This design was run with a modified .lib file in place of the original IHP SG13G2 PDK's. Gate delays, capacitances and power were changed (see the excerpt below), so these are not the results of the original IHP SG13G2. The PDK's .lef, .gds and wire RC files are unchanged.

## config.mk

```make
export PLATFORM = ihp-sg13g2
export DESIGN_NAME = csr_trap_sequencer_flat
export DESIGN_NICKNAME = d
export VERILOG_FILES = /design/src/rtl/csr_trap_sequencer_pkg.sv /design/src/rtl/csr_trap_sequencer_if.sv /design/src/rtl/csr_trap_sequencer_csr_rmw_alu.sv /design/src/rtl/csr_trap_sequencer.sv /design/src/flat_wrapper.sv
export SDC_FILE = /design/constraint.sdc
export NUM_CORES = 1
export LEC_CHECK = 0
export BUFFER_PORTS_ARGS = -buffer_cell sg13g2_buf_2
export CAP_MARGIN = 20
export CORE_AREA = 17 17 156 159
export CTS_CLUSTER_SIZE = 7
export DETAILED_ROUTE_END_ITERATION = 7
export DIE_AREA = 0 0 173 176
export GPL_ROUTABILITY_DRIVEN = 0
export LIB_FILES = /design/modified/sg13g2_stdcell_typ_1p20V_25C.lib
export PLACE_DENSITY = 0.76
export SKIP_CTS_REPAIR_TIMING = 1
export SLEW_MARGIN = 10
export SYNTH_ARGS = -nofsm -noshare
export SYNTH_HDL_FRONTEND = slang
export SYNTH_SLANG_ARGS = --single-unit
```

## constraint.sdc

```tcl
create_clock -name clk -period 0.8 [get_ports clk]
set_input_delay 0.04 -clock clk [delete_from_list [all_inputs] [get_ports clk]]
set_output_delay 0.04 -clock clk [all_outputs]
set_load 0.05 [all_outputs]
```

## src/rtl/csr_trap_sequencer_pkg.sv

```systemverilog
// Shared encodings, CSR addresses, FSM states and the storage request
// payload for csr_trap_sequencer.
package csr_trap_sequencer_pkg;

    localparam int unsigned XLEN   = 32;
    localparam int unsigned ADDR_W = 12;
    localparam int unsigned CMD_W  = 3;

    // Pipeline CSR command encodings
    localparam logic [CMD_W-1:0] CSR_X = 3'd0;
    localparam logic [CMD_W-1:0] CSR_W = 3'd1;
    localparam logic [CMD_W-1:0] CSR_S = 3'd2;
    localparam logic [CMD_W-1:0] CSR_C = 3'd3;
    localparam logic [CMD_W-1:0] CSR_E = 3'd4;

    // Machine-mode CSR addresses owned by the sequencer
    localparam logic [ADDR_W-1:0] ADDR_MTVEC   = 12'h305;
    localparam logic [ADDR_W-1:0] ADDR_MEPC    = 12'h341;
    localparam logic [ADDR_W-1:0] ADDR_MCAUSE  = 12'h342;
    localparam logic [ADDR_W-1:0] ADDR_MSTATUS = 12'h300;

    // mstatus interrupt-enable bit positions
    localparam int unsigned MSTATUS_MIE  = 3;
    localparam int unsigned MSTATUS_MPIE = 7;

    typedef enum logic [3:0] {
        S_IDLE,
        S_P_RD,
        S_P_WR,
        S_T_EPC,
        S_T_CAUSE,
        S_T_VEC_RD,
        S_T_VEC_WT,
        S_R_EPC_RD,
        S_R_EPC_WT,
        S_REDIR,
        S_T_ST_RD,
        S_T_ST_WT,
        S_T_ST_WR
    } state_t;

    // One cycle of CSR storage port activity
    typedef struct packed {
        logic              en;
        logic              we;
        logic [ADDR_W-1:0] addr;
        logic [XLEN-1:0]   wdata;
    } csr_req_t;

    // Force a PC to a 4-byte boundary
    function automatic logic [XLEN-1:0] align4(input logic [XLEN-1:0] a);
        return {a[XLEN-1:2], 2'b00};
    endfunction

endpackage

```

## src/rtl/csr_trap_sequencer_if.sv

```systemverilog
// Bundle of pipeline CSR, trap/mret, redirect and CSR storage signals.
// slave = sequencer side, master = pipeline + storage side.
interface csr_trap_sequencer_if;
    import csr_trap_sequencer_pkg::*;

    logic              pipe_csr_valid;
    logic [CMD_W-1:0]  pipe_csr_cmd;
    logic [ADDR_W-1:0] pipe_csr_addr;
    logic [XLEN-1:0]   pipe_csr_op1;
    logic              pipe_csr_done;
    logic [XLEN-1:0]   pipe_csr_rdata;

    logic              trap_req;
    logic [XLEN-1:0]   trap_cause;
    logic [XLEN-1:0]   trap_pc;
    logic              mret_req;

    logic              busy;
    logic              redirect_valid;
    logic [XLEN-1:0]   redirect_pc;

    logic              csr_en;
    logic              csr_we;
    logic [ADDR_W-1:0] csr_addr;
    logic [XLEN-1:0]   csr_wdata;
    logic [XLEN-1:0]   csr_rdata;

    modport slave (
        input  pipe_csr_valid, pipe_csr_cmd, pipe_csr_addr, pipe_csr_op1,
        output pipe_csr_done, pipe_csr_rdata,
        input  trap_req, trap_cause, trap_pc, mret_req,
        output busy, redirect_valid, redirect_pc,
        output csr_en, csr_we, csr_addr, csr_wdata,
        input  csr_rdata
    );

    modport master (
        output pipe_csr_valid, pipe_csr_cmd, pipe_csr_addr, pipe_csr_op1,
        input  pipe_csr_done, pipe_csr_rdata,
        output trap_req, trap_cause, trap_pc, mret_req,
        input  busy, redirect_valid, redirect_pc,
        input  csr_en, csr_we, csr_addr, csr_wdata,
        output csr_rdata
    );

endinterface

```

## src/rtl/csr_trap_sequencer_csr_rmw_alu.sv

```systemverilog
// CSR read-modify-write combiner: (cmd, old, op1) -> new value.
// Unknown commands return the old value unchanged.
module csr_trap_sequencer_csr_rmw_alu
    import csr_trap_sequencer_pkg::*;
(
    input  logic [CMD_W-1:0] i_cmd,
    input  logic [XLEN-1:0]  i_old,
    input  logic [XLEN-1:0]  i_op1,
    output logic [XLEN-1:0]  o_new_c
);

    // Select write / set / clear
    always_comb begin
        o_new_c = i_old;
        case (i_cmd)
            CSR_W:   o_new_c = i_op1;
            CSR_S:   o_new_c = i_old | i_op1;
            CSR_C:   o_new_c = i_old & ~i_op1;
            default: o_new_c = i_old;
        endcase
    end

endmodule

```

## src/rtl/csr_trap_sequencer.sv

```systemverilog
// csr_trap_sequencer: sole owner of the CSR storage port. Serves pipeline
// CSR read-modify-write ops and sequences trap entry and mret, stalling the
// pipeline with busy and issuing a one-cycle PC redirect.
// Optional feature macro: MSTATUS_UPDATE_EN (adds mstatus MIE/MPIE update
// to trap entry and mret).
module csr_trap_sequencer
    import csr_trap_sequencer_pkg::*;
(
    input  logic                 clk,
    input  logic                 reset,
    csr_trap_sequencer_if.slave  bus
);

    state_t          r_state;
    state_t          w_next;
    csr_req_t        w_req;
    logic            w_done_nxt;
    logic            w_take_x;
    logic            w_pipe_rmw;
    logic [XLEN-1:0] w_alu_new;

    logic            r_done;
    logic [XLEN-1:0] r_pipe_rdata;
    logic [XLEN-1:0] r_redirect_pc;
    logic            r_redirect_valid;

`ifdef MSTATUS_UPDATE_EN
    logic            r_is_trap;
    logic [XLEN-1:0] r_mstatus;
    logic [XLEN-1:0] w_mstatus_new;
`endif

    assign w_pipe_rmw = (bus.pipe_csr_cmd == CSR_W) ||
                        (bus.pipe_csr_cmd == CSR_S) ||
                        (bus.pipe_csr_cmd == CSR_C);

    csr_trap_sequencer_csr_rmw_alu u_rmw_alu (
        .i_cmd   (bus.pipe_csr_cmd),
        .i_old   (bus.csr_rdata),
        .i_op1   (bus.pipe_csr_op1),
        .o_new_c (w_alu_new)
    );

`ifdef MSTATUS_UPDATE_EN
    // Trap stacks MIE into MPIE and disables; mret restores MIE and sets MPIE
    always_comb begin
        w_mstatus_new = r_mstatus;
        if (r_is_trap) begin
            w_mstatus_new[MSTATUS_MPIE] = r_mstatus[MSTATUS_MIE];
            w_mstatus_new[MSTATUS_MIE]  = 1'b0;
        end else begin
            w_mstatus_new[MSTATUS_MIE]  = r_mstatus[MSTATUS_MPIE];
            w_mstatus_new[MSTATUS_MPIE] = 1'b1;
        end
    end
`endif

    // State register
    always_ff @(posedge clk) begin
        if (reset) begin
            r_state <= S_IDLE;
        end else begin
            r_state <= w_next;
        end
    end

    // Next state, storage port request and done scheduling
    always_comb begin
        w_next     = r_state;
        w_req      = '0;
        w_done_nxt = 1'b0;
        w_take_x   = 1'b0;
        case (r_state)
            S_IDLE: begin
                if (bus.trap_req) begin
                    w_next = S_T_EPC;
                end else if (bus.mret_req) begin
                    w_next = S_R_EPC_RD;
                end else if (bus.pipe_csr_valid && !r_done) begin
                    // r_done blocks re-accepting an op whose done is visible now
                    if (w_pipe_rmw) begin
                        w_next = S_P_RD;
                    end else begin
                        w_done_nxt = 1'b1;
                        w_take_x   = 1'b1;
                    end
                end
            end
            S_P_RD: begin
                w_req.en   = 1'b1;
                w_req.addr = bus.pipe_csr_addr;
                w_done_nxt = 1'b1;
                w_next     = S_P_WR;
            end
            S_P_WR: begin
                w_req.en    = 1'b1;
                w_req.we    = 1'b1;
                w_req.addr  = bus.pipe_csr_addr;
                w_req.wdata = w_alu_new;
                w_next      = S_IDLE;
            end
            S_T_EPC: begin
                w_req.en    = 1'b1;
                w_req.we    = 1'b1;
                w_req.addr  = ADDR_MEPC;
                w_req.wdata = align4(bus.trap_pc);
                w_next      = S_T_CAUSE;
            end
            S_T_CAUSE: begin
                w_req.en    = 1'b1;
                w_req.we    = 1'b1;
                w_req.addr  = ADDR_MCAUSE;
                w_req.wdata = bus.trap_cause;
`ifdef MSTATUS_UPDATE_EN
                w_next      = S_T_ST_RD;
`else
                w_next      = S_T_VEC_RD;
`endif
            end
            S_T_VEC_RD: begin
                w_req.en   = 1'b1;
                w_req.addr = ADDR_MTVEC;
                w_next     = S_T_VEC_WT;
            end
            S_T_VEC_WT: begin
                w_next = S_REDIR;
            end
            S_R_EPC_RD: begin
                w_req.en   = 1'b1;
                w_req.addr = ADDR_MEPC;
                w_next     = S_R_EPC_WT;
            end
            S_R_EPC_WT: begin
`ifdef MSTATUS_UPDATE_EN
                w_next = S_T_ST_RD;
`else
                w_next = S_REDIR;
`endif
            end
`ifdef MSTATUS_UPDATE_EN
            S_T_ST_RD: begin
                w_req.en   = 1'b1;
                w_req.addr = ADDR_MSTATUS;
                w_next     = S_T_ST_WT;
            end
            S_T_ST_WT: begin
                w_next = S_T_ST_WR;
            end
            S_T_ST_WR: begin
                w_req.en    = 1'b1;
                w_req.we    = 1'b1;
                w_req.addr  = ADDR_MSTATUS;
                w_req.wdata = w_mstatus_new;
                w_next      = r_is_trap ? S_T_VEC_RD : S_REDIR;
            end
`endif
            S_REDIR: begin
                w_next = S_IDLE;
            end
            default: begin
                w_next = S_IDLE;
            end
        endcase
        // A reset cycle must not touch storage, even mid-sequence
        if (reset) begin
            w_req = '0;
        end
    end

    // Done pulse, returned old value and redirect target
    always_ff @(posedge clk) begin
        if (reset) begin
            r_done           <= 1'b0;
            r_pipe_rdata     <= '0;
            r_redirect_pc    <= '0;
            r_redirect_valid <= 1'b0;
        end else begin
            r_done           <= w_done_nxt;
            r_redirect_valid <= (w_next == S_REDIR);
            if (w_take_x) begin
                r_pipe_rdata <= '0;
            end else if (r_state == S_P_WR) begin
                r_pipe_rdata <= bus.csr_rdata;
            end
            if (r_state == S_T_VEC_WT) begin
                r_redirect_pc <= align4(bus.csr_rdata);
            end else if (r_state == S_R_EPC_WT) begin
                r_redirect_pc <= bus.csr_rdata;
            end
        end
    end

`ifdef MSTATUS_UPDATE_EN
    // Remember which sequence owns the shared mstatus states; capture mstatus
    always_ff @(posedge clk) begin
        if (reset) begin
            r_is_trap <= 1'b0;
            r_mstatus <= '0;
        end else begin
            if (r_state == S_IDLE) begin
                r_is_trap <= bus.trap_req;
            end
            if (r_state == S_T_ST_WT) begin
                r_mstatus <= bus.csr_rdata;
            end
        end
    end
`endif

    assign bus.csr_en         = w_req.en;
    assign bus.csr_we         = w_req.we;
    assign bus.csr_addr       = w_req.addr;
    assign bus.csr_wdata      = w_req.wdata;
    assign bus.pipe_csr_done  = r_done;
    // Old value is live from storage during the write cycle, then held
    assign bus.pipe_csr_rdata = (r_state == S_P_WR) ? bus.csr_rdata : r_pipe_rdata;
    assign bus.redirect_valid = r_redirect_valid;
    assign bus.redirect_pc    = r_redirect_pc;
    assign bus.busy           = (r_state != S_IDLE) | bus.trap_req | bus.mret_req;

endmodule
```

## src/flat_wrapper.sv

```systemverilog
// flat-port wrapper written by rule: the top's interface ports become plain ports
module csr_trap_sequencer_flat import csr_trap_sequencer_pkg::*;
  (clk, reset, bus_pipe_csr_valid, bus_pipe_csr_cmd, bus_pipe_csr_addr, bus_pipe_csr_op1, bus_pipe_csr_done, bus_pipe_csr_rdata, bus_trap_req, bus_trap_cause, bus_trap_pc, bus_mret_req, bus_busy, bus_redirect_valid, bus_redirect_pc, bus_csr_en, bus_csr_we, bus_csr_addr, bus_csr_wdata, bus_csr_rdata);
  csr_trap_sequencer_if bus_i ();
  input  logic clk;
  input  logic reset;
  input wire logic [$bits(bus_i.pipe_csr_valid)-1:0] bus_pipe_csr_valid;
  input wire logic [$bits(bus_i.pipe_csr_cmd)-1:0] bus_pipe_csr_cmd;
  input wire logic [$bits(bus_i.pipe_csr_addr)-1:0] bus_pipe_csr_addr;
  input wire logic [$bits(bus_i.pipe_csr_op1)-1:0] bus_pipe_csr_op1;
  output wire logic [$bits(bus_i.pipe_csr_done)-1:0] bus_pipe_csr_done;
  output wire logic [$bits(bus_i.pipe_csr_rdata)-1:0] bus_pipe_csr_rdata;
  input wire logic [$bits(bus_i.trap_req)-1:0] bus_trap_req;
  input wire logic [$bits(bus_i.trap_cause)-1:0] bus_trap_cause;
  input wire logic [$bits(bus_i.trap_pc)-1:0] bus_trap_pc;
  input wire logic [$bits(bus_i.mret_req)-1:0] bus_mret_req;
  output wire logic [$bits(bus_i.busy)-1:0] bus_busy;
  output wire logic [$bits(bus_i.redirect_valid)-1:0] bus_redirect_valid;
  output wire logic [$bits(bus_i.redirect_pc)-1:0] bus_redirect_pc;
  output wire logic [$bits(bus_i.csr_en)-1:0] bus_csr_en;
  output wire logic [$bits(bus_i.csr_we)-1:0] bus_csr_we;
  output wire logic [$bits(bus_i.csr_addr)-1:0] bus_csr_addr;
  output wire logic [$bits(bus_i.csr_wdata)-1:0] bus_csr_wdata;
  input wire logic [$bits(bus_i.csr_rdata)-1:0] bus_csr_rdata;
  assign bus_i.pipe_csr_valid = bus_pipe_csr_valid;
  assign bus_i.pipe_csr_cmd = bus_pipe_csr_cmd;
  assign bus_i.pipe_csr_addr = bus_pipe_csr_addr;
  assign bus_i.pipe_csr_op1 = bus_pipe_csr_op1;
  assign bus_pipe_csr_done = bus_i.pipe_csr_done;
  assign bus_pipe_csr_rdata = bus_i.pipe_csr_rdata;
  assign bus_i.trap_req = bus_trap_req;
  assign bus_i.trap_cause = bus_trap_cause;
  assign bus_i.trap_pc = bus_trap_pc;
  assign bus_i.mret_req = bus_mret_req;
  assign bus_busy = bus_i.busy;
  assign bus_redirect_valid = bus_i.redirect_valid;
  assign bus_redirect_pc = bus_i.redirect_pc;
  assign bus_csr_en = bus_i.csr_en;
  assign bus_csr_we = bus_i.csr_we;
  assign bus_csr_addr = bus_i.csr_addr;
  assign bus_csr_wdata = bus_i.csr_wdata;
  assign bus_i.csr_rdata = bus_csr_rdata;
  csr_trap_sequencer u_core (.clk(clk), .reset(reset), .bus(bus_i));
endmodule
```

## ihp-sg13g2_excerpts/config.mk

```make
# Some lines of ihp-sg13g2/config.mk
# A value set with ?= is a default, which the design's own settings replace.
export DONT_USE_CELLS += \
sg13g2_lgcp_1 \
sg13g2_sighold \
sg13g2_slgcp_1 \
sg13g2_dfrbp_2
export IO_PLACER_V ?= Metal2
export IO_PLACER_H ?= Metal3
export MIN_ROUTING_LAYER    ?= Metal2
export MAX_ROUTING_LAYER    ?= Metal5
```

## ihp-sg13g2_excerpts/tech.lef

```lef
# Some lines of ihp-sg13g2/lef/sg13g2_tech.lef
LAYER Metal1
  TYPE ROUTING ;
  DIRECTION HORIZONTAL ;
  PITCH 0.42 ;
  WIDTH 0.16 ;
END Metal1
LAYER Metal2
  TYPE ROUTING ;
  DIRECTION VERTICAL ;
  PITCH 0.48 ;
  WIDTH 0.20 ;
END Metal2
LAYER Metal3
  TYPE ROUTING ;
  DIRECTION HORIZONTAL ;
  PITCH 0.42 ;
  WIDTH 0.20 ;
END Metal3
LAYER Metal4
  TYPE ROUTING ;
  DIRECTION VERTICAL ;
  PITCH 0.48 ;
  WIDTH 0.20 ;
END Metal4
LAYER Metal5
  TYPE ROUTING ;
  DIRECTION HORIZONTAL ;
  PITCH 0.42 ;
  WIDTH 0.20 ;
END Metal5
# Some lines of ihp-sg13g2/lef/sg13g2_stdcell.lef
SITE CoreSite
  CLASS CORE ;
  SIZE 0.48 BY 3.78 ;
END CoreSite
```

## ihp-sg13g2_excerpts/setRC.tcl

```tcl
# Some lines of ihp-sg13g2/setRC.tcl
# Resistance in kohm and capacitance in pF, per um of wire. Final timing uses extracted values instead.
set_layer_rc -layer Metal2 -resistance 2.53519E-03 -capacitance 1.69121E-04
set_layer_rc -layer Metal3 -resistance 1.54329E-03 -capacitance 1.82832E-04
set_layer_rc -layer Metal4 -resistance 6.31424E-04 -capacitance 1.66454E-04
set_layer_rc -layer Metal5 -resistance 6.84051E-04 -capacitance 8.57431E-05
set_wire_rc -signal -resistance 2.07259E-03 -capacitance 1.73072E-04
set_wire_rc -clock -resistance 2.48603E-03 -capacitance 1.44812E-04
```

## ihp-sg13g2_excerpts/modified/cells.lib

```liberty
/* modified .lib (not the original values) */
/* Excerpt of the modified library that the flow read. It holds, for a selection of cell families,
   the type with the most total area after synthesis of run 1. Some cells of the worst setup path
   after synthesis of run 1 are included. Delay tables are given for some arcs of that path, cut to
   the rows and columns near its slews and loads. Further tables are examples, with their first few
   index points only. Other cells, attributes and tables are omitted. */
/* /design/modified/sg13g2_stdcell_typ_1p20V_25C.lib (modified) */
library (sg13g2_stdcell_typ_1p20V_25C) {
  delay_model : table_lookup;
  capacitive_load_unit (1,pf);
  leakage_power_unit : "1pW";
  time_unit : "1ns";
  voltage_unit : "1V";
  nom_voltage : 1.2;
  power_lut_template (POWER_7x7ds1) {
    variable_1 : input_transition_time;
    variable_2 : total_output_net_capacitance;
  }
  lu_table_template (TIMING_DELAY_7x7ds1) {
    variable_1 : input_net_transition;
    variable_2 : total_output_net_capacitance;
  }
  power_lut_template (passive_POWER_7x1ds1) {
    variable_1 : input_transition_time;
  }
  cell (sg13g2_a21oi_1) {
    area : 9.072;
    cell_leakage_power : 247.27;
    pin (Y) {
      direction : "output";
      function : "!((A1*A2)+B1)";
      timing () {
        related_pin : "A1";
        timing_sense : negative_unate;
        timing_type : combinational;
        cell_rise (TIMING_DELAY_7x7ds1) {
          index_1 ("0.0186, 0.0966, 0.174");
          index_2 ("0.001, 0.0234");
          values ( \
            "0.0342444, 0.130453", \
            "0.0530329, 0.154148", \
            "0.0633177, 0.17407" \
          );
        }
      }
      internal_power () {
        related_pin : "B1";
        rise_power (POWER_7x7ds1) {
          index_1 ("0.0186, 0.0966");
          index_2 ("0.001, 0.0234");
          values ( \
            "0.00156539, 0.00187772", \
            "0.0015239, 0.00170401" \
          );
        }
      }
    }
    pin (A1) {
      direction : "input";
      capacitance : 0.00340573;
    }
    pin (A2) {
      direction : "input";
      capacitance : 0.00344592;
    }
    pin (B1) {
      direction : "input";
      capacitance : 0.00325247;
    }
  }
  cell (sg13g2_and2_1) {
    area : 9.072;
    cell_leakage_power : 176.141;
    pin (X) {
      direction : "output";
      function : "(A*B)";
      timing () {
        related_pin : "A";
        timing_sense : positive_unate;
        timing_type : combinational;
        cell_rise (TIMING_DELAY_7x7ds1) {
          index_1 ("0.0186, 0.0966");
          index_2 ("0.001, 0.0234, 0.039");
          values ( \
            "0.0450823, 0.0918558, 0.121574", \
            "0.0669713, 0.114407, 0.144073" \
          );
        }
      }
    }
    pin (A) {
      direction : "input";
      capacitance : 0.00289852;
    }
    pin (B) {
      direction : "input";
      capacitance : 0.00289118;
    }
  }
  cell (sg13g2_buf_2) {
    area : 9.072;
    cell_leakage_power : 252.348;
    pin (X) {
      direction : "output";
      function : "A";
    }
    pin (A) {
      direction : "input";
      capacitance : 0.00267165;
    }
  }
  cell (sg13g2_buf_8) {
    area : 23.5872;
    pin (X) {
      direction : "output";
      function : "A";
      timing () {
        related_pin : "A";
        timing_sense : positive_unate;
        timing_type : combinational;
        cell_fall (TIMING_DELAY_7x7ds1) {
          index_1 ("0.0186, 0.0966");
          index_2 ("0.001, 0.1872");
          values ( \
            "0.0554759, 0.113154", \
            "0.0881742, 0.146917" \
          );
        }
      }
    }
    pin (A) {
      direction : "input";
      capacitance : 0.0087371;
    }
  }
  cell (sg13g2_dfrbpq_1) {
    area : 48.9888;
    cell_leakage_power : 566.673;
    pin (Q) {
      direction : "output";
      function : "IQ";
      timing () {
        related_pin : "CLK";
        timing_sense : non_unate;
        timing_type : rising_edge;
        cell_fall (TIMING_DELAY_7x7ds1) {
          index_1 ("0.0186, 0.0966");
          index_2 ("0.001, 0.0234, 0.039");
          values ( \
            "0.0863996, 0.117106, 0.136489", \
            "0.107461, 0.138238, 0.157698" \
          );
        }
      }
    }
    pin (CLK) {
      direction : "input";
      capacitance : 0.00390525;
      internal_power () {
        rise_power (passive_POWER_7x1ds1) {
          index_1 ("0.0186, 0.0966, 0.174");
          values ( \
            "0.00784323, 0.00756895, 0.0075877" \
          );
        }
      }
    }
    pin (D) {
      direction : "input";
      capacitance : 0.00200166;
    }
    pin (RESET_B) {
      direction : "input";
      capacitance : 0.00717219;
    }
    ff (IQ,IQN) {
      clear : "RESET_B'";
      clocked_on : "CLK";
      next_state : "D";
    }
  }
  cell (sg13g2_inv_1) {
    area : 5.4432;
    cell_leakage_power : 80.0141;
    pin (Y) {
      direction : "output";
      function : "!(A)";
      timing () {
        related_pin : "A";
        timing_sense : negative_unate;
        timing_type : combinational;
        cell_rise (TIMING_DELAY_7x7ds1) {
          index_1 ("0.0186, 0.0966, 0.174");
          index_2 ("0.001, 0.0234, 0.039");
          values ( \
            "0.0158348, 0.0653706, 0.0986655", \
            "0.0306717, 0.0980818, 0.132703", \
            "0.0380837, 0.123993, 0.162652" \
          );
        }
      }
    }
    pin (A) {
      direction : "input";
      capacitance : 0.00335492;
    }
  }
  cell (sg13g2_nand2_1) {
    area : 7.2576;
    cell_leakage_power : 118.619;
    pin (Y) {
      direction : "output";
      function : "!(A*B)";
      internal_power () {
        related_pin : "B";
        rise_power (POWER_7x7ds1) {
          index_1 ("0.0186, 0.0966");
          index_2 ("0.001, 0.0234");
          values ( \
            "0.00182224, 0.00196007", \
            "0.00167973, 0.0018329" \
          );
        }
      }
    }
    pin (A) {
      direction : "input";
      capacitance : 0.00285707;
    }
    pin (B) {
      direction : "input";
      capacitance : 0.00294834;
    }
  }
  cell (sg13g2_nand3_1) {
    area : 9.072;
    pin (Y) {
      direction : "output";
      function : "!(A*B*C)";
      timing () {
        related_pin : "B";
        timing_sense : negative_unate;
        timing_type : combinational;
        cell_fall (TIMING_DELAY_7x7ds1) {
          index_1 ("0.0186, 0.0966");
          index_2 ("0.0234, 0.039, 0.0648, 0.108");
          values ( \
            "0.182984, 0.273195, 0.422347, 0.67164", \
            "0.216373, 0.307039, 0.456367, 0.706155" \
          );
        }
      }
    }
    pin (A) {
      direction : "input";
      capacitance : 0.00285097;
    }
    pin (B) {
      direction : "input";
      capacitance : 0.0029794;
    }
    pin (C) {
      direction : "input";
      capacitance : 0.00294938;
    }
  }
  cell (sg13g2_nor2b_1) {
    area : 9.072;
    cell_leakage_power : 265.726;
    pin (Y) {
      direction : "output";
      function : "!(A+!B_N)";
      timing () {
        related_pin : "A";
        timing_sense : negative_unate;
        timing_type : combinational;
        cell_fall (TIMING_DELAY_7x7ds1) {
          index_1 ("0.0186, 0.0966, 0.174");
          index_2 ("0.001, 0.0234");
          values ( \
            "0.0126816, 0.0427532", \
            "0.0249859, 0.069477", \
            "0.0315992, 0.089407" \
          );
        }
      }
    }
    pin (A) {
      direction : "input";
      capacitance : 0.00306965;
    }
    pin (B_N) {
      direction : "input";
      capacitance : 0.00237923;
    }
  }
  cell (sg13g2_o21ai_1) {
    area : 9.072;
    cell_leakage_power : 201.358;
    pin (Y) {
      direction : "output";
      function : "!((A1+A2)*B1)";
      timing () {
        related_pin : "A1";
        timing_sense : negative_unate;
        timing_type : combinational;
        cell_rise (TIMING_DELAY_7x7ds1) {
          index_1 ("0.0186, 0.0966");
          index_2 ("0.001, 0.0234");
          values ( \
            "0.0340892, 0.11405", \
            "0.0486276, 0.130576" \
          );
        }
      }
    }
    pin (A1) {
      direction : "input";
      capacitance : 0.00340527;
    }
    pin (A2) {
      direction : "input";
      capacitance : 0.00337401;
    }
    pin (B1) {
      direction : "input";
      capacitance : 0.00324173;
    }
  }
  cell (sg13g2_or2_1) {
    area : 9.072;
    pin (X) {
      direction : "output";
      function : "(A+B)";
      timing () {
        related_pin : "B";
        timing_sense : positive_unate;
        timing_type : combinational;
        cell_rise (TIMING_DELAY_7x7ds1) {
          index_1 ("0.0186, 0.0966, 0.174");
          index_2 ("0.001, 0.0234, 0.039");
          values ( \
            "0.0469716, 0.106034, 0.145027", \
            "0.0777281, 0.137418, 0.176543", \
            "0.0970137, 0.157462, 0.196441" \
          );
        }
      }
    }
    pin (A) {
      direction : "input";
      capacitance : 0.0025675;
    }
    pin (B) {
      direction : "input";
      capacitance : 0.002389;
    }
  }
  cell (sg13g2_or3_1) {
    area : 12.7008;
    cell_leakage_power : 254.819;
    pin (X) {
      direction : "output";
      function : "(A+B+C)";
    }
    pin (A) {
      direction : "input";
      capacitance : 0.002698;
    }
    pin (B) {
      direction : "input";
      capacitance : 0.00262874;
    }
    pin (C) {
      direction : "input";
      capacitance : 0.0024992;
    }
  }
  cell (sg13g2_tiehi) {
    area : 7.2576;
    cell_leakage_power : 99.293;
    pin (L_HI) {
      direction : "output";
      function : "1";
    }
  }
  cell (sg13g2_xnor2_1) {
    area : 14.5152;
    cell_leakage_power : 325.261;
    pin (Y) {
      direction : "output";
      function : "!(A^B)";
      timing () {
        related_pin : "A";
        timing_sense : non_unate;
        timing_type : combinational;
        cell_rise (TIMING_DELAY_7x7ds1) {
          index_1 ("0.0186, 0.0966");
          index_2 ("0.001, 0.0234");
          values ( \
            "0.0380773, 0.13049", \
            "0.0573565, 0.153008" \
          );
        }
      }
    }
    pin (A) {
      direction : "input";
      capacitance : 0.0069148;
    }
    pin (B) {
      direction : "input";
      capacitance : 0.00625862;
    }
  }
}
```

(results with the modified .lib)
Word level (Yosys, flattened, before mapping)
Cells that the tools add are included.
{"block": "word_totals", "mem_count": 0, "mem_bits_rw": 0, "word_cells": 57, "inputBits": 148, "mem_bits_ro": 0, "register_bits": 70, "latchBits": 0}
{"block": "op_classes", "div_mod_pow": 0, "eq_ne": 12, "n_lt_le_gt_ge": 0, "multipliers": 0, "n_addsub": 0, "bitwise_logic": 5, "shift": 0, "muxes": 20, "n_reduce_logical": 14}
{"operator": "$pmux W32 S3", "n": 2}
{"operator": "$mux W32", "n": 3}
{"operator": "$pmux W12 S4", "n": 1}
{"operator": "$mux W46", "n": 1}
{"operator": "$and A32 B32 Y32", "n": 1}
{"operator": "$not A32 Y32", "n": 1}
{"operator": "$or A32 B32 Y32", "n": 1}
{"operator": "$pmux W4 S7", "n": 1}
{"operator": "$eq A4 B3 Y1 const B", "n": 4}
{"operator": "$mux W4", "n": 4}
{"operator": "$reduce_or A2 Y1", "n": 5}
{"operator": "$eq A4 B2 Y1 const B", "n": 2}
{"operator": "$eq A4 B4 Y1 const B", "n": 2}
{"operator": "$mux W1", "n": 7}
{"operator": "$eq A3 B2 Y1 const B", "n": 2}
{"operator": "$reduce_or A6 Y1", "n": 1}
{"operator": "$eq A4 B1 Y1 const B", "n": 1}
{"operator": "$logic_not A4 Y1", "n": 1}
{"operator": "$reduce_bool A4 Y1", "n": 1}
{"operator": "$eq A3 B1 Y1 const B", "n": 1}
{"operator": "$reduce_or A3 Y1", "n": 1}
{"operator": "$logic_or A1 B1 Y1", "n": 2}
{"operator": "$or A1 B1 Y1", "n": 2}
{"operator": "$pmux W1 S2", "n": 1}
{"operator": "other kinds (3)", "n": 3}

Depth between registers and ports, before layout
Gate-level depths: netlist of run 1.
{"block": "logic_depth", "word_depth": 9, "mapped_depth": 8, "ltp_nobuf": 5}

Modules after synthesis
A second synthesis of run 1 with hierarchy kept.
{"block": "hier_totals", "hier_cells": 567, "hier_area_um2": 8929.2}
{"module": "csr_trap_sequencer", "area_per_inst_um2": 7579.3, "instances": 1, "seq_area_each_um2": 3429.2, "cells_each": 424}
{"module": "csr_trap_sequencer_csr_rmw_alu", "area_per_inst_um2": 1349.9, "instances": 1, "seq_area_each_um2": 0.0, "cells_each": 143}

Worst setup path after synthesis of run 1
Ideal clock, no wire load.
{"block": "synth_path", "kind": "register to register", "start": "register u_core.r_state[1]", "end": "register u_core.r_pipe_rdata[0]", "path_slack_ns": -0.197, "required_ns": 0.735, "stages_incl_launch_ff": 9, "arrival_ns": 0.932, "n_path_buf": 3, "synth_period_minus_slack_ns": 0.997, "setup_time_ns": 0.065, "cell_sequence": "dfrbpq_1 buf_8 nor2_1 nand3_1 nor3_2 or2_1 buf_4 buf_8 nor2b_1"}
{"block": "synth_between", "elab_chain_len": 3, "word_cells_on_any_way": 5, "classes_between": "eq/ne: 1; mux: 2; reduce/logical: 2"}
{"element": "start, declared", "line": "csr_trap_sequencer.sv:14", "text": "state_t r_state;"}
{"element": "start signal, assigned", "line": "csr_trap_sequencer.sv:63", "text": "r_state <= w_next;"}
{"element": "$logic_not A4 Y1", "line": "csr_trap_sequencer.sv:73", "text": "case (r_state)"}
{"element": "$mux W1", "line": "csr_trap_sequencer.sv:73"}
{"element": "$reduce_or A2 Y1 (no source line)"}
{"element": "end signal, assigned", "line": "csr_trap_sequencer.sv:183", "text": "r_pipe_rdata <= bus.csr_rdata;"}
{"element": "end, declared", "line": "csr_trap_sequencer.sv:23", "text": "logic [XLEN-1:0] r_pipe_rdata;"}
Parallel ways exist; a longest one is shown, timed or not.
A chain may end at the register's enable or synchronous reset.

Worst setup path after layout of run 1
{"block": "layout_path", "start": "register u_core.r_state[1]", "end": "output bus_csr_wdata[6]"}
{"block": "layout_between", "elab_chain_len": 3, "word_cells_on_any_way": 5, "classes_between": "eq/ne: 3; mux: 2"}
{"element": "$eq A4 B3 Y1 or $eq A4 B2 Y1 (tied branches)", "line": "csr_trap_sequencer.sv:73"}
{"element": "$pmux W32 S3 *", "line": "csr_trap_sequencer.sv:73"}
{"element": "$mux W46 *", "line": "csr_trap_sequencer.sv:165", "text": "if (reset) begin"}
{"element": "end, declared", "line": "flat_wrapper.sv:23", "text": "output wire logic [$bits(bus_i.csr_wdata)-1:0] bus_csr_wdata;"}
Every way passes the cells marked *; elsewhere a longest branch is shown, timed or not.

Cells and area after synthesis of run 1, for the excerpt's cell types
{"cell_type": "dfrbpq_1", "n": 70, "total_area_um2": 3429.2}
{"cell_type": "a21oi_1", "n": 105, "total_area_um2": 952.6}
{"cell_type": "nand2_1", "n": 129, "total_area_um2": 936.2}
{"cell_type": "o21ai_1", "n": 42, "total_area_um2": 381.0}
{"cell_type": "nor2b_1", "n": 41, "total_area_um2": 372.0}
{"cell_type": "and2_1", "n": 40, "total_area_um2": 362.9}
{"cell_type": "inv_1", "n": 39, "total_area_um2": 212.3}
{"cell_type": "buf_2", "n": 20, "total_area_um2": 181.4}
{"cell_type": "buf_8", "n": 7, "total_area_um2": 165.1}
{"cell_type": "xnor2_1", "n": 3, "total_area_um2": 43.5}
{"cell_type": "nand3_1", "n": 4, "total_area_um2": 36.3}
{"cell_type": "or3_1", "n": 1, "total_area_um2": 12.7}
{"cell_type": "or2_1", "n": 1, "total_area_um2": 9.1}
{"cell_type": "tiehi", "n": 1, "total_area_um2": 7.3}
{"cell_type": "other types (15)", "n": 83, "total_area_um2": 974.1}
{"cell_type": "total", "n": 586, "total_area_um2": 8075.7}

Slew, load and delay along the worst setup path after synthesis of run 1
Ideal clock, no wire load.
{"block": "synth_path_start", "kind": "register to register", "launch_clk_at_ns": 0.0000}
{"cell_type": "dfrbpq_1", "arc": "CLK->Q", "edges": "rise->fall", "in_slew_ns": 0.0000, "load_pF": 0.0086, "cell_delay_ns": 0.0918, "out_arrival_ns": 0.0918}
{"cell_type": "buf_8", "arc": "A->X", "edges": "fall->fall", "in_slew_ns": 0.0203, "load_pF": 0.0212, "cell_delay_ns": 0.0624, "out_arrival_ns": 0.1542}
{"cell_type": "nor2_1", "arc": "B->Y", "edges": "fall->rise", "in_slew_ns": 0.0208, "load_pF": 0.0089, "cell_delay_ns": 0.0481, "out_arrival_ns": 0.2023}
{"cell_type": "nand3_1", "arc": "B->Y", "edges": "rise->fall", "in_slew_ns": 0.0534, "load_pF": 0.0561, "cell_delay_ns": 0.3873, "out_arrival_ns": 0.5896}
{"cell_type": "nor3_2", "arc": "A->Y", "edges": "fall->rise", "in_slew_ns": 0.4554, "load_pF": 0.0060, "cell_delay_ns": 0.0954, "out_arrival_ns": 0.6850}
{"cell_type": "or2_1", "arc": "B->X", "edges": "rise->rise", "in_slew_ns": 0.0644, "load_pF": 0.0039, "cell_delay_ns": 0.0728, "out_arrival_ns": 0.7578}
{"cell_type": "buf_4", "arc": "A->X", "edges": "rise->rise", "in_slew_ns": 0.0254, "load_pF": 0.0329, "cell_delay_ns": 0.0885, "out_arrival_ns": 0.8463}
{"cell_type": "buf_8", "arc": "A->X", "edges": "rise->rise", "in_slew_ns": 0.0437, "load_pF": 0.0315, "cell_delay_ns": 0.0704, "out_arrival_ns": 0.9168}
{"cell_type": "nor2b_1", "arc": "A->Y", "edges": "rise->fall", "in_slew_ns": 0.0265, "load_pF": 0.0020, "cell_delay_ns": 0.0154, "out_arrival_ns": 0.9321}
{"block": "synth_capture", "arrival_ns": 0.9321, "required_ns": 0.7352, "path_slack_ns": -0.1970}

(results with the modified .lib)
==> metrics.md, run 1 <==
| Metric | Value |
|---|---|
| Critical path arrival | `1.02 ns` |
| Total number of vias | `5726` |
| Flop-to-flop setup slack | `-0.06 ns` |
| Number of standard cells after synthesis | `a little under 600` |
| Power Density | `approximately 900 nW/um^2` |
| Count of fill cells added during filler insertion | `796` |
| Cts bufs inserted | `17` |
| Seq/Total Area, Yosys | `42.46%` |
| Critical path required time | `0.76 ns` |
| Total internal power | `approximately 8.8 mW` |
| Root cell of the clock tree | `sg13g2_buf_8` |
| Layout Cells excl Fill | `1054` |
| Placement Setup Slack | `-0.06181 ns` |
| Global-route wire length before repair | `36990 microns` |
| Fraction of the cycle the final worst path needs | `132.9%` |
| Failing checks | `fanout limit, setup timing` |
| Launch point of the worst path | `u_core.r_state[1]` |
| Worst min path class | `input port to register` |
| DRT Pass-1 Iters | `4` |
| Post-detailed-route via-to-cell ratio | `approximately 5.4` |
| Global-route layer with the greatest usage | `Metal2` |
| Count of inserted tapcells | `0` |
| Ports placed on the boundary | `261` |
| Logic gate share of total power | `39.1%` |
| Tightest slew margin relative to the limit | `91.00%` |
| Proportion of power drawn by the clock network | `between 30% and 40%` |
| Post-route worst setup slack | `-0.2629 ns` |
| TritonCTS clock tree | `done` |
| Metal4 demand-to-capacity share in global routing | `0%` |
| Sw Ratio | `34.19%` |
| Status | `finished with violations` |
| Crit path launch type | `register` |
| Residual DRC | `0` |
| Max Clock Freq | `0.9409 GHz` |
| Total of buffers placed on input and output ports | `258` |
| Via count of the first global-routing pass | `5425` |
| Pin count of the biggest net entering global routing | `17` |
| Post-synthesis average cell area | `roughly 14 sq um` |
| Worst r2r src | `u_core.r_state[1]` |
| Global-route congestion overflow total | `0` |
| Final max-slew violation count | `0` |
| Placeable core area | `19400 sq um` |
| Final #Nets | `1194` |
| Number of DRC violations after detailed-routing iteration 0 | `between 300 and 400` |
| Insertion delay of the later-clocked pin in the worst-skew pair | `0.26 ns` |
| Transition time at the pin with the least slew margin | `0.2256 ns` |
| Setup crit end | `bus_csr_wdata[6]` |
| H-tree depth reported by CTS | `4` |
| Metal3 track demand over resource in global routing | `between 10% and 20%` |
| Commonest non-fill, non-tap cell in the layout | `sg13g2_buf_2` |
| Antenna Nets Post-Route | `0` |
| Category of the most critical setup path | `register to primary output` |
| Dominant register cell in the synthesized netlist | `sg13g2_dfrbpq_1` |
| Antenna Diode Count | `0` |
| Proportion of power drawn by flip-flops and latches | `between 20% and 30%` |
| Gr usage total | `between 10% and 20%` |
| Worst Reg2Reg Path Length in Cells | `8` |
| DR WL/cell | `27.17 microns` |
| Initial antenna violation count | `0` |
| Count of max-cap constraint violations | `0` |
| Max-fanout violation count | `1` |
| Maximum VDD drop | `about 18 mV` |
| Die Span X | `173 microns` |
| Standby leakage power | `707.2 nW` |
| Critical Path Fanout Max | `6` |
| Clock Sink Count | `70` |
| Clock Pin Slew Worst Setup and Hold Paths | `~0.02 ns` |
| Area growth syn-to-layout | `85.33%` |
| Top library cells by usage in the layout, fill and taps aside | `sg13g2_buf_2, sg13g2_nand2_1, sg13g2_buf_8, sg13g2_tiehi, sg13g2_dfrbpq_1` |
| Effective utilization at floorplan | `roughly two fifths` |
| Maximum root-to-sink buffer count | `2` |
| Net load switching power | `4.566 mW` |
| Die area | `30450 sq um` |
| Worst setup EP type | `primary output` |
| Final setup fails | `130` |
| Yosys Warn Count | `1` |
| Worst reg2reg endpoint | `u_core.bus.redirect_pc[15]` |
| Detail Placement HPWL | `about 21000 microns` |
| Vert. Die Dim | `176 microns` |
| Metal2 track utilization from global routing | `between 20% and 30%` |
| Synthesis-stage register bit count | `70` |
| Row count | `37` |
| Worst clock skew on the final layout | `between 0.004 and 0.005 ns` |
| Detailed Route WL | `around 29000 microns` |
| Post-layout minimum cycle time | `roughly 1.1 ns` |
| Cell area after technology mapping | `just over 8000 sq um` |
| Total instance count after detailed placement | `roughly 960` |
| Proportion of layout cells with a drive suffix above 1 | `around two fifths` |
| Unique masters post-synth | `29` |
| Count of final hold-check violations | `0` |
| Unrepaired setup endpoints after global routing | `true` |
[power groups by stage]
stage	Clock, mW	Combinational (mW)	Sequential (mW)
6_report	4.38	5.22	3.75
5_1_grt	4.58	5.50	3.77
4_1_cts	4.43	4.00	3.74
3_5_place_dp	0	3.99	3.77
3_3_place_gp	0	3.96	3.76
2_1_floorplan	0	2.41	3.90
[kinds of logic after synthesis]
logic type,count (synthesis),share of synthesized area [%]
AND/OR/NAND/NOR,237,24.02
AO/OA/AOI/OAI,186,23.27
buffers and inverters,89,9.616
flip-flops,70,42.46
XOR/XNOR,3,0.5392
other,1,0.08987
[Yosys cell counts (2+ instances only)]
cell / instances / share of area (%)
sg13g2_a22oi_1: 5 / 0.67
sg13g2_buf_4: 7 / 1.3
sg13g2_a21oi_2: 2 / 0.36
sg13g2_xnor2_1: 3 / 0.54
sg13g2_buf_2: 20 / 2.2
sg13g2_a221oi_1: 31 / 5.6
sg13g2_buf_1: 16 / 1.4
sg13g2_nor3_2: 3 / 0.61
sg13g2_nand2b_1: 4 / 0.45
sg13g2_nand3_1: 4 / 0.45
sg13g2_dfrbpq_1: 70 / 42
sg13g2_nand2_1: 129 / 12
sg13g2_o21ai_1: 42 / 4.7
sg13g2_nor2b_1: 41 / 4.6
sg13g2_a21oi_1: 105 / 12
sg13g2_and2_1: 40 / 4.5
sg13g2_nor2_1: 8 / 0.72
sg13g2_inv_1: 39 / 2.6
sg13g2_buf_8: 7 / 2.0
[layer usage]
layer   vias up  wire length, microns
Metal1     2888                     -
Metal2     2630                 14870
Metal3      208                 12410
Metal4        0                  1356
Metal5        -                     0
[final cells by class]
type / count / area, sq um / share of cell area, %
clock buffers: 27 / 894.5 / 5.976
inverters: 39 / 212.3 / 1.418
multi-input cells: 426 / 4162 / 27.81
flip-flops and latches: 70 / 3436 / 22.96
tie cells: 70 / 508.0 / 3.394
repair buffers: 422 / 5753 / 38.44
[worst min-delay path by stage]
stage                                          from                         end  slack, ns  depth (start not counted)
final                                         reset           u_core.r_state[1]     0.0003                          3
after floorplan                    bus_csr_rdata[2]   u_core.bus.redirect_pc[2]       0.12                          2
after global routing                          reset           u_core.r_state[1]      0.003                          3
after CTS                         bus_csr_rdata[25]  u_core.bus.redirect_pc[25]      -0.09                          3
after global placement    u_core.bus.redirect_pc[7]   u_core.bus.redirect_pc[7]       0.18                          2
after detailed placement  u_core.bus.redirect_pc[3]   u_core.bus.redirect_pc[3]       0.18                          2
[flip-flops by register name, indices dropped and copies added (netlist names)]
signal,cells
u_core.bus.redirect_pc,32
u_core.r_state,4
u_core.bus.redirect_valid,1
u_core.r_pipe_rdata,32
u_core.bus.pipe_csr_done,1
[worst max-delay path, stage by stage, from the launching register on]
cell	delay, ns
sg13g2_dfrbpq_2	0.11
sg13g2_nor2b_2	0.08
sg13g2_buf_2	0.08
sg13g2_and2_2	0.08
sg13g2_buf_8	0.08
sg13g2_buf_8	0.07
sg13g2_and2_1	0.08
sg13g2_a221oi_1	0.04
sg13g2_a21oi_2	0.06
sg13g2_buf_8	0.09
[stage by stage]
| stage | hold WS (ns) | util [%] | TNS (ns) | power (mW) | cell area (sq um) |
|---|---|---|---|---|---|
| 3_3_place_gp | 0.1785 | 60.94 | -0.4236 | 7.712 | 11820 |
| 6_report | 0.0002776 | 77.14 | -17.51 | 13.35 | 14970 |
| 5_1_grt | 0.002698 | 77.14 | -26.10 | 13.84 | 14970 |
| 2_1_floorplan | 0.1177 | - | -5.776 | 6.312 | 8769 |
| 4_1_cts | -0.09412 | 65.55 | -22.15 | 12.17 | 12720 |
| 3_5_place_dp | 0.1812 | 60.94 | -1.565 | 7.755 | 11820 |
No activity file was read; power rests on OpenSTA's default activity.
==> inputs of run 2 (changes only) <==
--- a/config.mk
+++ b/config.mk
@@ -7,13 +7,14 @@
 export LEC_CHECK = 0
 export BUFFER_PORTS_ARGS = -buffer_cell sg13g2_buf_2
 export CAP_MARGIN = 20
-export CORE_AREA = 17 17 156 159
-export CTS_CLUSTER_SIZE = 7
+export CORE_AREA = 17 17 154 157
+export CTS_BUF_LIST = sg13g2_buf_8
+export CTS_CLUSTER_SIZE = 4
 export DETAILED_ROUTE_END_ITERATION = 7
-export DIE_AREA = 0 0 173 176
+export DIE_AREA = 0 0 171 174
 export GPL_ROUTABILITY_DRIVEN = 0
 export LIB_FILES = /design/modified/sg13g2_stdcell_typ_1p20V_25C.lib
-export PLACE_DENSITY = 0.76
+export PLACE_DENSITY = 0.78
 export SKIP_CTS_REPAIR_TIMING = 1
 export SLEW_MARGIN = 10
 export SYNTH_ARGS = -nofsm -noshare
(results with the modified .lib)
==> run 2 against run 1 <==
- the flow still finishes with violations (fanout limit, setup timing)
- cell area is 4.0% lower
- global-route usage hardly changed
- clock power is 42% lower
- sequential share of layout area is 0.91 points higher
- fmax is 3.5% higher
- first-iteration DRC count is 5.6% higher
- die area is 2.3% lower
- non-clock buffer count is 2 lower
- sequential cell count stayed put
- critical path type unchanged
- critical endpoint is now bus_csr_wdata[27]
- largest cell class unchanged
==> metrics.md, run 2 (synthesis results as in run 1) <==
| Metric | Value |
|---|---|
| Status | `finished with violations` |
| Failing checks | `fanout limit, setup timing` |
| Power Density | `799.1 nW/um^2` |
| Post-detailed-route via-to-cell ratio | `5.385` |
| Top library cells by usage in the layout, fill and taps aside | `sg13g2_buf_2, sg13g2_buf_8, sg13g2_nand2_1, sg13g2_a21oi_1, sg13g2_tiehi` |
| Critical path arrival | `between 0.9 and 1 ns` |
| Routed length on Metal2 | `14670 microns` |
| Insertion delay of the later-clocked pin in the worst-skew pair | `0.20 ns` |
| Antenna Nets Post-Route | `0` |
| Layout Cells excl Fill | `between 1000 and 1500` |
| Post-route worst setup slack | `-0.2273 ns` |
| Final max-slew violation count | `0` |
| Count of max-cap constraint violations | `0` |
| Total number of vias | `about 5700` |
| Top Family by Delay on Critical Path | `buffers and inverters` |
| TritonCTS clock tree | `done` |
| Metal2 track utilization from global routing | `approximately 26%` |
| Cell-by-cell trace of the critical path | `buf_1, nor2_1, and2_2, buf_4, buf_8, a221oi_1, a21oi_2, buf_4` |
| Worst hold slack | `0.01091 ns` |
| Fraction of the cycle the final worst path needs | `128.4%` |
| Clock Sink Count | `70` |
| Count of fill cells added during filler insertion | `between 800 and 900` |
| Max Clock Freq | `0.9735 GHz` |
| Standby leakage power | `approximately 640 nW` |
| Most used cell, CP | `sg13g2_buf_4` |
| Critical path required time | `0.76 ns` |
| Count of inserted tapcells | `0` |
| Detail Placement HPWL | `20570 microns` |
| Worst Reg2Reg Path Length in Cells | `9` |
| Clock Pin Slew Worst Setup and Hold Paths | `0.03 ns` |
| Worst r2r src | `u_core.r_state[1]` |
| Via count of the first global-routing pass | `5410` |
| Buf/Inv on CP | `4` |
| Maximum VDD drop | `between 10 and 15 mV` |
| Total instance count after detailed placement | `967` |
| H-tree depth reported by CTS | `4` |
| Proportion of layout cells with a drive suffix above 1 | `39.54%` |
| Gr usage total | `10.77%` |
| Global-route wire length before repair | `36490 microns` |
| Global-route congestion overflow total | `0` |
| Metal3 track demand over resource in global routing | `around 18%` |
| Tightest slew margin relative to the limit | `91.59%` |
| Detailed Route WL | `27730 microns` |
| Worst hold path cell count | `3` |
| DR WL/cell | `~26 microns` |
| Count of final hold-check violations | `0` |
| Row count | `36` |
| Worst setup EP type | `primary output` |
| Slowest cell on the critical path | `sg13g2_a221oi_1` |
| Commonest non-fill, non-tap cell in the layout | `sg13g2_buf_2` |
| Detailed-routed wire length on Metal4 | `1363 microns` |
| Total of buffers placed on input and output ports | `between 200 and 300` |
| Global-route layer with the greatest usage | `Metal2` |
| Peak per-stage delay on the critical path | `0.18 ns` |
| Standard cell area after detailed placement | `11620 sq um` |
| Cts bufs inserted | `17` |
| Number of DRC violations after detailed-routing iteration 0 | `~340` |
| Transition time at the pin with the least slew margin | `0.2108 ns` |
| Placeable core area | `18550 sq um` |
| Initial antenna violation count | `0` |
| Ports placed on the boundary | `261` |
| Final design area excluding fillers | `roughly 14000 sq um` |
| Root cell of the clock tree | `sg13g2_buf_8` |
| Die area | `roughly 30000 sq um` |
| Pin count of the biggest net entering global routing | `17` |
| Worst min path class | `input port to register` |
| Final setup fails | `107` |
| DRT Pass-1 Iters | `4` |
| Flop-to-flop setup slack | `-0.10 ns` |
| Metal4 demand-to-capacity share in global routing | `0.01483%` |
| Unrepaired setup endpoints after global routing | `true` |
| Area growth syn-to-layout | `77.96%` |
| Crit path launch type | `register` |
| Final #Nets | `~1200` |
| Critical Path Fanout Max | `8` |
| Maximum root-to-sink buffer count | `2` |
| Worst clock skew on the final layout | `0.002858 ns` |
| Antenna Diode Count | `0` |
| Vert. Die Dim | `174 microns` |
| Sum of negative setup slack | `-12.29 ns` |
| Die Span X | `171 microns` |
| Worst reg2reg endpoint | `u_core.r_pipe_rdata[29]` |
| Worst Min Path Start | `bus_mret_req` |
| Residual DRC | `0` |
| Post-layout minimum cycle time | `1.027 ns` |
| Hold path endpoint | `u_core.r_state[2]` |
| Max-fanout violation count | `1` |
| Metal3 routed wirelength | `11700 microns` |
| Category of the most critical setup path | `register to primary output` |
| Effective utilization at floorplan | `43.53%` |
run 2: changes by cell type in the layout (fill, tap and decap cells not counted), moves of 2 or more:
| cell | previous run | this run |
|---|---|---|
| sg13g2_inv_1 | 39 | 48 |
| sg13g2_a21oi_1 | 65 | 70 |
| sg13g2_buf_2 | 209 | 202 |
| sg13g2_buf_1 | 52 | 63 |
| sg13g2_a21oi_2 | 42 | 37 |
| sg13g2_buf_4 | 25 | 27 |
| sg13g2_buf_8 | 106 | 110 |
| sg13g2_dfrbpq_1 | 66 | 69 |
| sg13g2_dfrbpq_2 | 4 | 1 |
| sg13g2_dlygate4sd3_1 | 37 | 29 |
| sg13g2_buf_16 | 20 | 6 |
run 2: cell type report:
type                    count  area [sq um]  share of cell area [%]
repair buffers            420          5621                   39.11
inverters                  39         214.1                   1.490
clock inverters            10         54.43                  0.3787
flip-flops and latches     70          3431                   23.87
tie cells                  70         508.0                   3.535
multi-input cells         426          4142                   28.82
clock buffers              17         401.0                   2.790
run 2: worst max path at each step:
stage	end	slack, ns	startpoint	cells past startpoint
6_report	bus_csr_wdata[27]	-0.23	u_core.r_state[1]	8
3_5_place_dp	u_core.bus.redirect_pc[28]	-0.07	u_core.r_state[2]	6
3_3_place_gp	u_core.bus.redirect_pc[30]	-0.05	u_core.r_state[2]	6
2_1_floorplan	u_core.r_pipe_rdata[0]	-0.18	u_core.r_state[2]	8
4_1_cts	bus_csr_wdata[23]	-0.28	u_core.r_state[1]	7
5_1_grt	bus_csr_wdata[18]	-0.29	u_core.r_state[1]	8
run 2: where the power goes:
part	internal, mW	switching, mW
clock network	1.36	1.17
logic	2.23	2.98
registers	3.66	0.0854
total	7.25	4.23
run 2: stage by stage:
step / power [mW] / worst slack [ns] / util (%)
after floorplan: 6.312 / -0.1844 / -
after global placement: 7.526 / -0.04728 / 62.65
after detailed placement: 7.570 / -0.07327 / 62.65
after CTS: 10.12 / -0.2782 / 65.10
after global routing: 11.99 / -0.2948 / 77.47
final: 11.48 / -0.2273 / 77.47
run 2: routing by layer:
layer,vias to the layer above,part of all wire (%)
Metal5,-,0
Metal1,2885,-
Metal3,209,42
Metal4,0,4.9
Metal2,2571,53
run 2: worst register-to-register path: cells and delay by family, from the launching register on:
family	cells	stage delay, ns
compound gates	1	0.10
simple gates	3	0.22
flops	1	0.10
buf+inv	5	0.41
==> inputs of run 3 (changes only) <==
--- a/config.mk
+++ b/config.mk
@@ -13,6 +13,7 @@
 export DETAILED_ROUTE_END_ITERATION = 7
 export DIE_AREA = 0 0 171 174
 export GPL_ROUTABILITY_DRIVEN = 0
+export HOLD_SLACK_MARGIN = 0.05
 export LIB_FILES = /design/modified/sg13g2_stdcell_typ_1p20V_25C.lib
 export PLACE_DENSITY = 0.78
 export SKIP_CTS_REPAIR_TIMING = 1
(results with the modified .lib)
==> run 3 against run 2 <==
- the flow still finishes with violations (fanout limit, setup timing)
- critical endpoint is now bus_pipe_csr_rdata[29]
- register-to-register slack about the same
- core utilization increased by 0.44 points
- clock power about the same
- global-route usage unchanged
- sequential power about the same
- combinational power about the same
- clock-buffer cell count unchanged
- sequential share of layout area decreased by 0.13 points
- cell count increased by 0.48%
- via count decreased by 0.11%
- sequential cell count unchanged
- die area unchanged
==> metrics.md, run 3 (synthesis results as in run 1) <==
| Metric | Value |
|---|---|
| Proportion of power drawn by flip-flops and latches | `approximately 33%` |
| Post-layout minimum cycle time | `between 1 and 1.5 ns` |
| Antenna Diode Count | `0` |
| Sum of negative setup slack | `-12.24 ns` |
| Max Clock Freq | `0.9922 GHz` |
| Category of the most critical setup path | `register to primary output` |
| Most used cell, CP | `sg13g2_buf_8` |
| Slowest cell on the critical path | `sg13g2_buf_8` |
| Worst Min Path Start | `bus_csr_rdata[8]` |
| Antenna Nets Post-Route | `0` |
| Placeable core area | `18550 sq um` |
| Count of inserted tapcells | `0` |
| Maximum root-to-sink buffer count | `2` |
| Maximum VDD drop | `11.64 mV` |
| Insertion delay of the later-clocked pin in the worst-skew pair | `0.20 ns` |
| Final max-slew violation count | `0` |
| Count of max-cap constraint violations | `0` |
| Worst clock skew on the final layout | `0.002991 ns` |
| Worst hold path cell count | `4` |
| Peak per-stage delay on the critical path | `approximately 0.11 ns` |
| Layout Cells excl Fill | `1057` |
| Effective utilization at floorplan | `43.53%` |
| DRT Pass-1 Iters | `5` |
| Vert. Die Dim | `174 microns` |
| Placement Setup Slack | `-0.07327 ns` |
| Clock Pin Slew Worst Setup and Hold Paths | `roughly 0.03 ns` |
| Worst reg2reg endpoint | `u_core.r_pipe_rdata[29]` |
| Via count of the first global-routing pass | `about 5400` |
| Status | `finished with violations` |
| Transition time at the pin with the least slew margin | `approximately 0.21 ns` |
| Cts bufs inserted | `17` |
| Total of buffers placed on input and output ports | `258` |
| Ports placed on the boundary | `261` |
| Critical path required time | `0.76 ns` |
| Top library cells by usage in the layout, fill and taps aside | `sg13g2_buf_2, sg13g2_buf_8, sg13g2_nand2_1, sg13g2_a21oi_1, sg13g2_tiehi` |
| Count of final hold-check violations | `0` |
| Proportion of power drawn by the clock network | `22.0%` |
| Max-fanout violation count | `1` |
| Area growth syn-to-layout | `78.97%` |
| Number of DRC violations after detailed-routing iteration 0 | `368` |
| Residual DRC | `0` |
| Cell-by-cell trace of the critical path | `nor2b_2, nand2_2, buf_2, buf_8, buf_8, buf_16, o21ai_1, buf_8` |
| Tightest slew margin relative to the limit | `91.56%` |
| Pin count of the biggest net entering global routing | `17` |
| Worst r2r src | `u_core.r_state[1]` |
| Standby leakage power | `638.1 nW` |
| Post-detailed-route via-to-cell ratio | `5.354` |
| Fraction of the cycle the final worst path needs | `126.0%` |
| Net load switching power | `4.244 mW` |
| Root cell of the clock tree | `sg13g2_buf_8` |
| Worst setup EP type | `primary output` |
| Final setup fails | `roughly 110` |
| Gr usage total | `10.77%` |
| Post-route worst setup slack | `-0.2079 ns` |
| Commonest non-fill, non-tap cell in the layout | `sg13g2_buf_2` |
| H-tree depth reported by CTS | `4` |
| Worst hold slack | `0.05220 ns` |
| Logic gate share of total power | `45.5%` |
| Power Density | `about 800 nW/um^2` |
| Die area | `29750 sq um` |
| DR WL/cell | `26.30 microns` |
| Failing checks | `fanout limit, setup timing` |
| Row count | `36` |
| Worst min path class | `input port to register` |
| Total instance count after detailed placement | `967` |
| Flop-to-flop setup slack | `-0.10 ns` |
| Final #Nets | `~1200` |
| Total internal power | `7.262 mW` |
| Power, Total | `11.51 mW` |
| Critical path arrival | `0.97 ns` |
| Clock Sink Count | `70` |
| Unrepaired setup endpoints after global routing | `true` |
| Hold path endpoint | `u_core.r_pipe_rdata[8]` |
| Global-route congestion overflow total | `0` |
| Crit path launch type | `register` |
| Detail Placement HPWL | `20570 microns` |
| Critical Path Fanout Max | `7` |
| Detailed Route WL | `27800 microns` |
| Worst Reg2Reg Path Length in Cells | `9` |
| TritonCTS clock tree | `done` |
| Global-route wire length before repair | `36490 microns` |
| Proportion of layout cells with a drive suffix above 1 | `39.36%` |
| Die Span X | `~170 microns` |
| Sw Ratio | `between 30 and 40%` |
| Total number of vias | `5659` |
| Initial antenna violation count | `0` |
-- run 3: metrics by stage --
step | utilization (%) | area [sq um]
after floorplan | - | 8769
after global placement | 62.65 | 11620
after detailed placement | 62.65 | 11620
after CTS | 65.10 | 12080
after global routing | 77.91 | 14450
final | 77.91 | 14450
-- run 3: area by class of cell --
cell class | instances | area, sq um
Clock inverter | 10 | 54.43
Fill cell | 786 | 4097
Sequential cell | 70 | 3431
Inverter | 39 | 214.1
Multi-Input combinational cell | 426 | 4142
Clock buffer | 17 | 401.0
Timing Repair Buffer | 425 | 5703
Tie cell | 70 | 508.0
-- run 3: worst max path at each step --
stage | start | end | slack, ns | depth (start not counted)
after global placement | u_core.r_state[2] | u_core.bus.redirect_pc[30] | -0.05 | 6
final | u_core.r_state[1] | bus_pipe_csr_rdata[29] | -0.21 | 8
after global routing | u_core.r_state[1] | bus_csr_wdata[20] | -0.28 | 8
after detailed placement | u_core.r_state[2] | u_core.bus.redirect_pc[28] | -0.07 | 6
after floorplan | u_core.r_state[2] | u_core.r_pipe_rdata[0] | -0.18 | 8
after CTS | u_core.r_state[1] | bus_csr_wdata[23] | -0.28 | 7
-- run 3: critical path: cells and delay by family, from the launching register on --
family / cells / cell delay, ns
buffers and inverters: 5 / 0.41
flip-flops: 1 / 0.10
AND/OR/NAND/NOR: 2 / 0.16
AO/OA/AOI/OAI: 1 / 0.10
-- run 3: power by group through the flow --
stage	registers (mW)	logic [mW]	clock network, mW
floorplan	3.90	2.41	0
global placement	3.75	3.77	0
detailed placement	3.77	3.80	0
CTS	3.74	3.82	2.57
global route	3.76	5.54	2.72
finish	3.74	5.23	2.53
-- run 3: routing by layer --
metal / track usage (%) / routed length [microns] / up-vias / share of wire [%]
Metal5: 0 / 0 / - / 0
Metal2: 25.90 / 14630 / 2546 / 53
Metal3: 17.89 / 11770 / 221 / 42
Metal1: - / - / 2892 / -
Metal4: 0.01483 / 1400 / 0 / 5.0
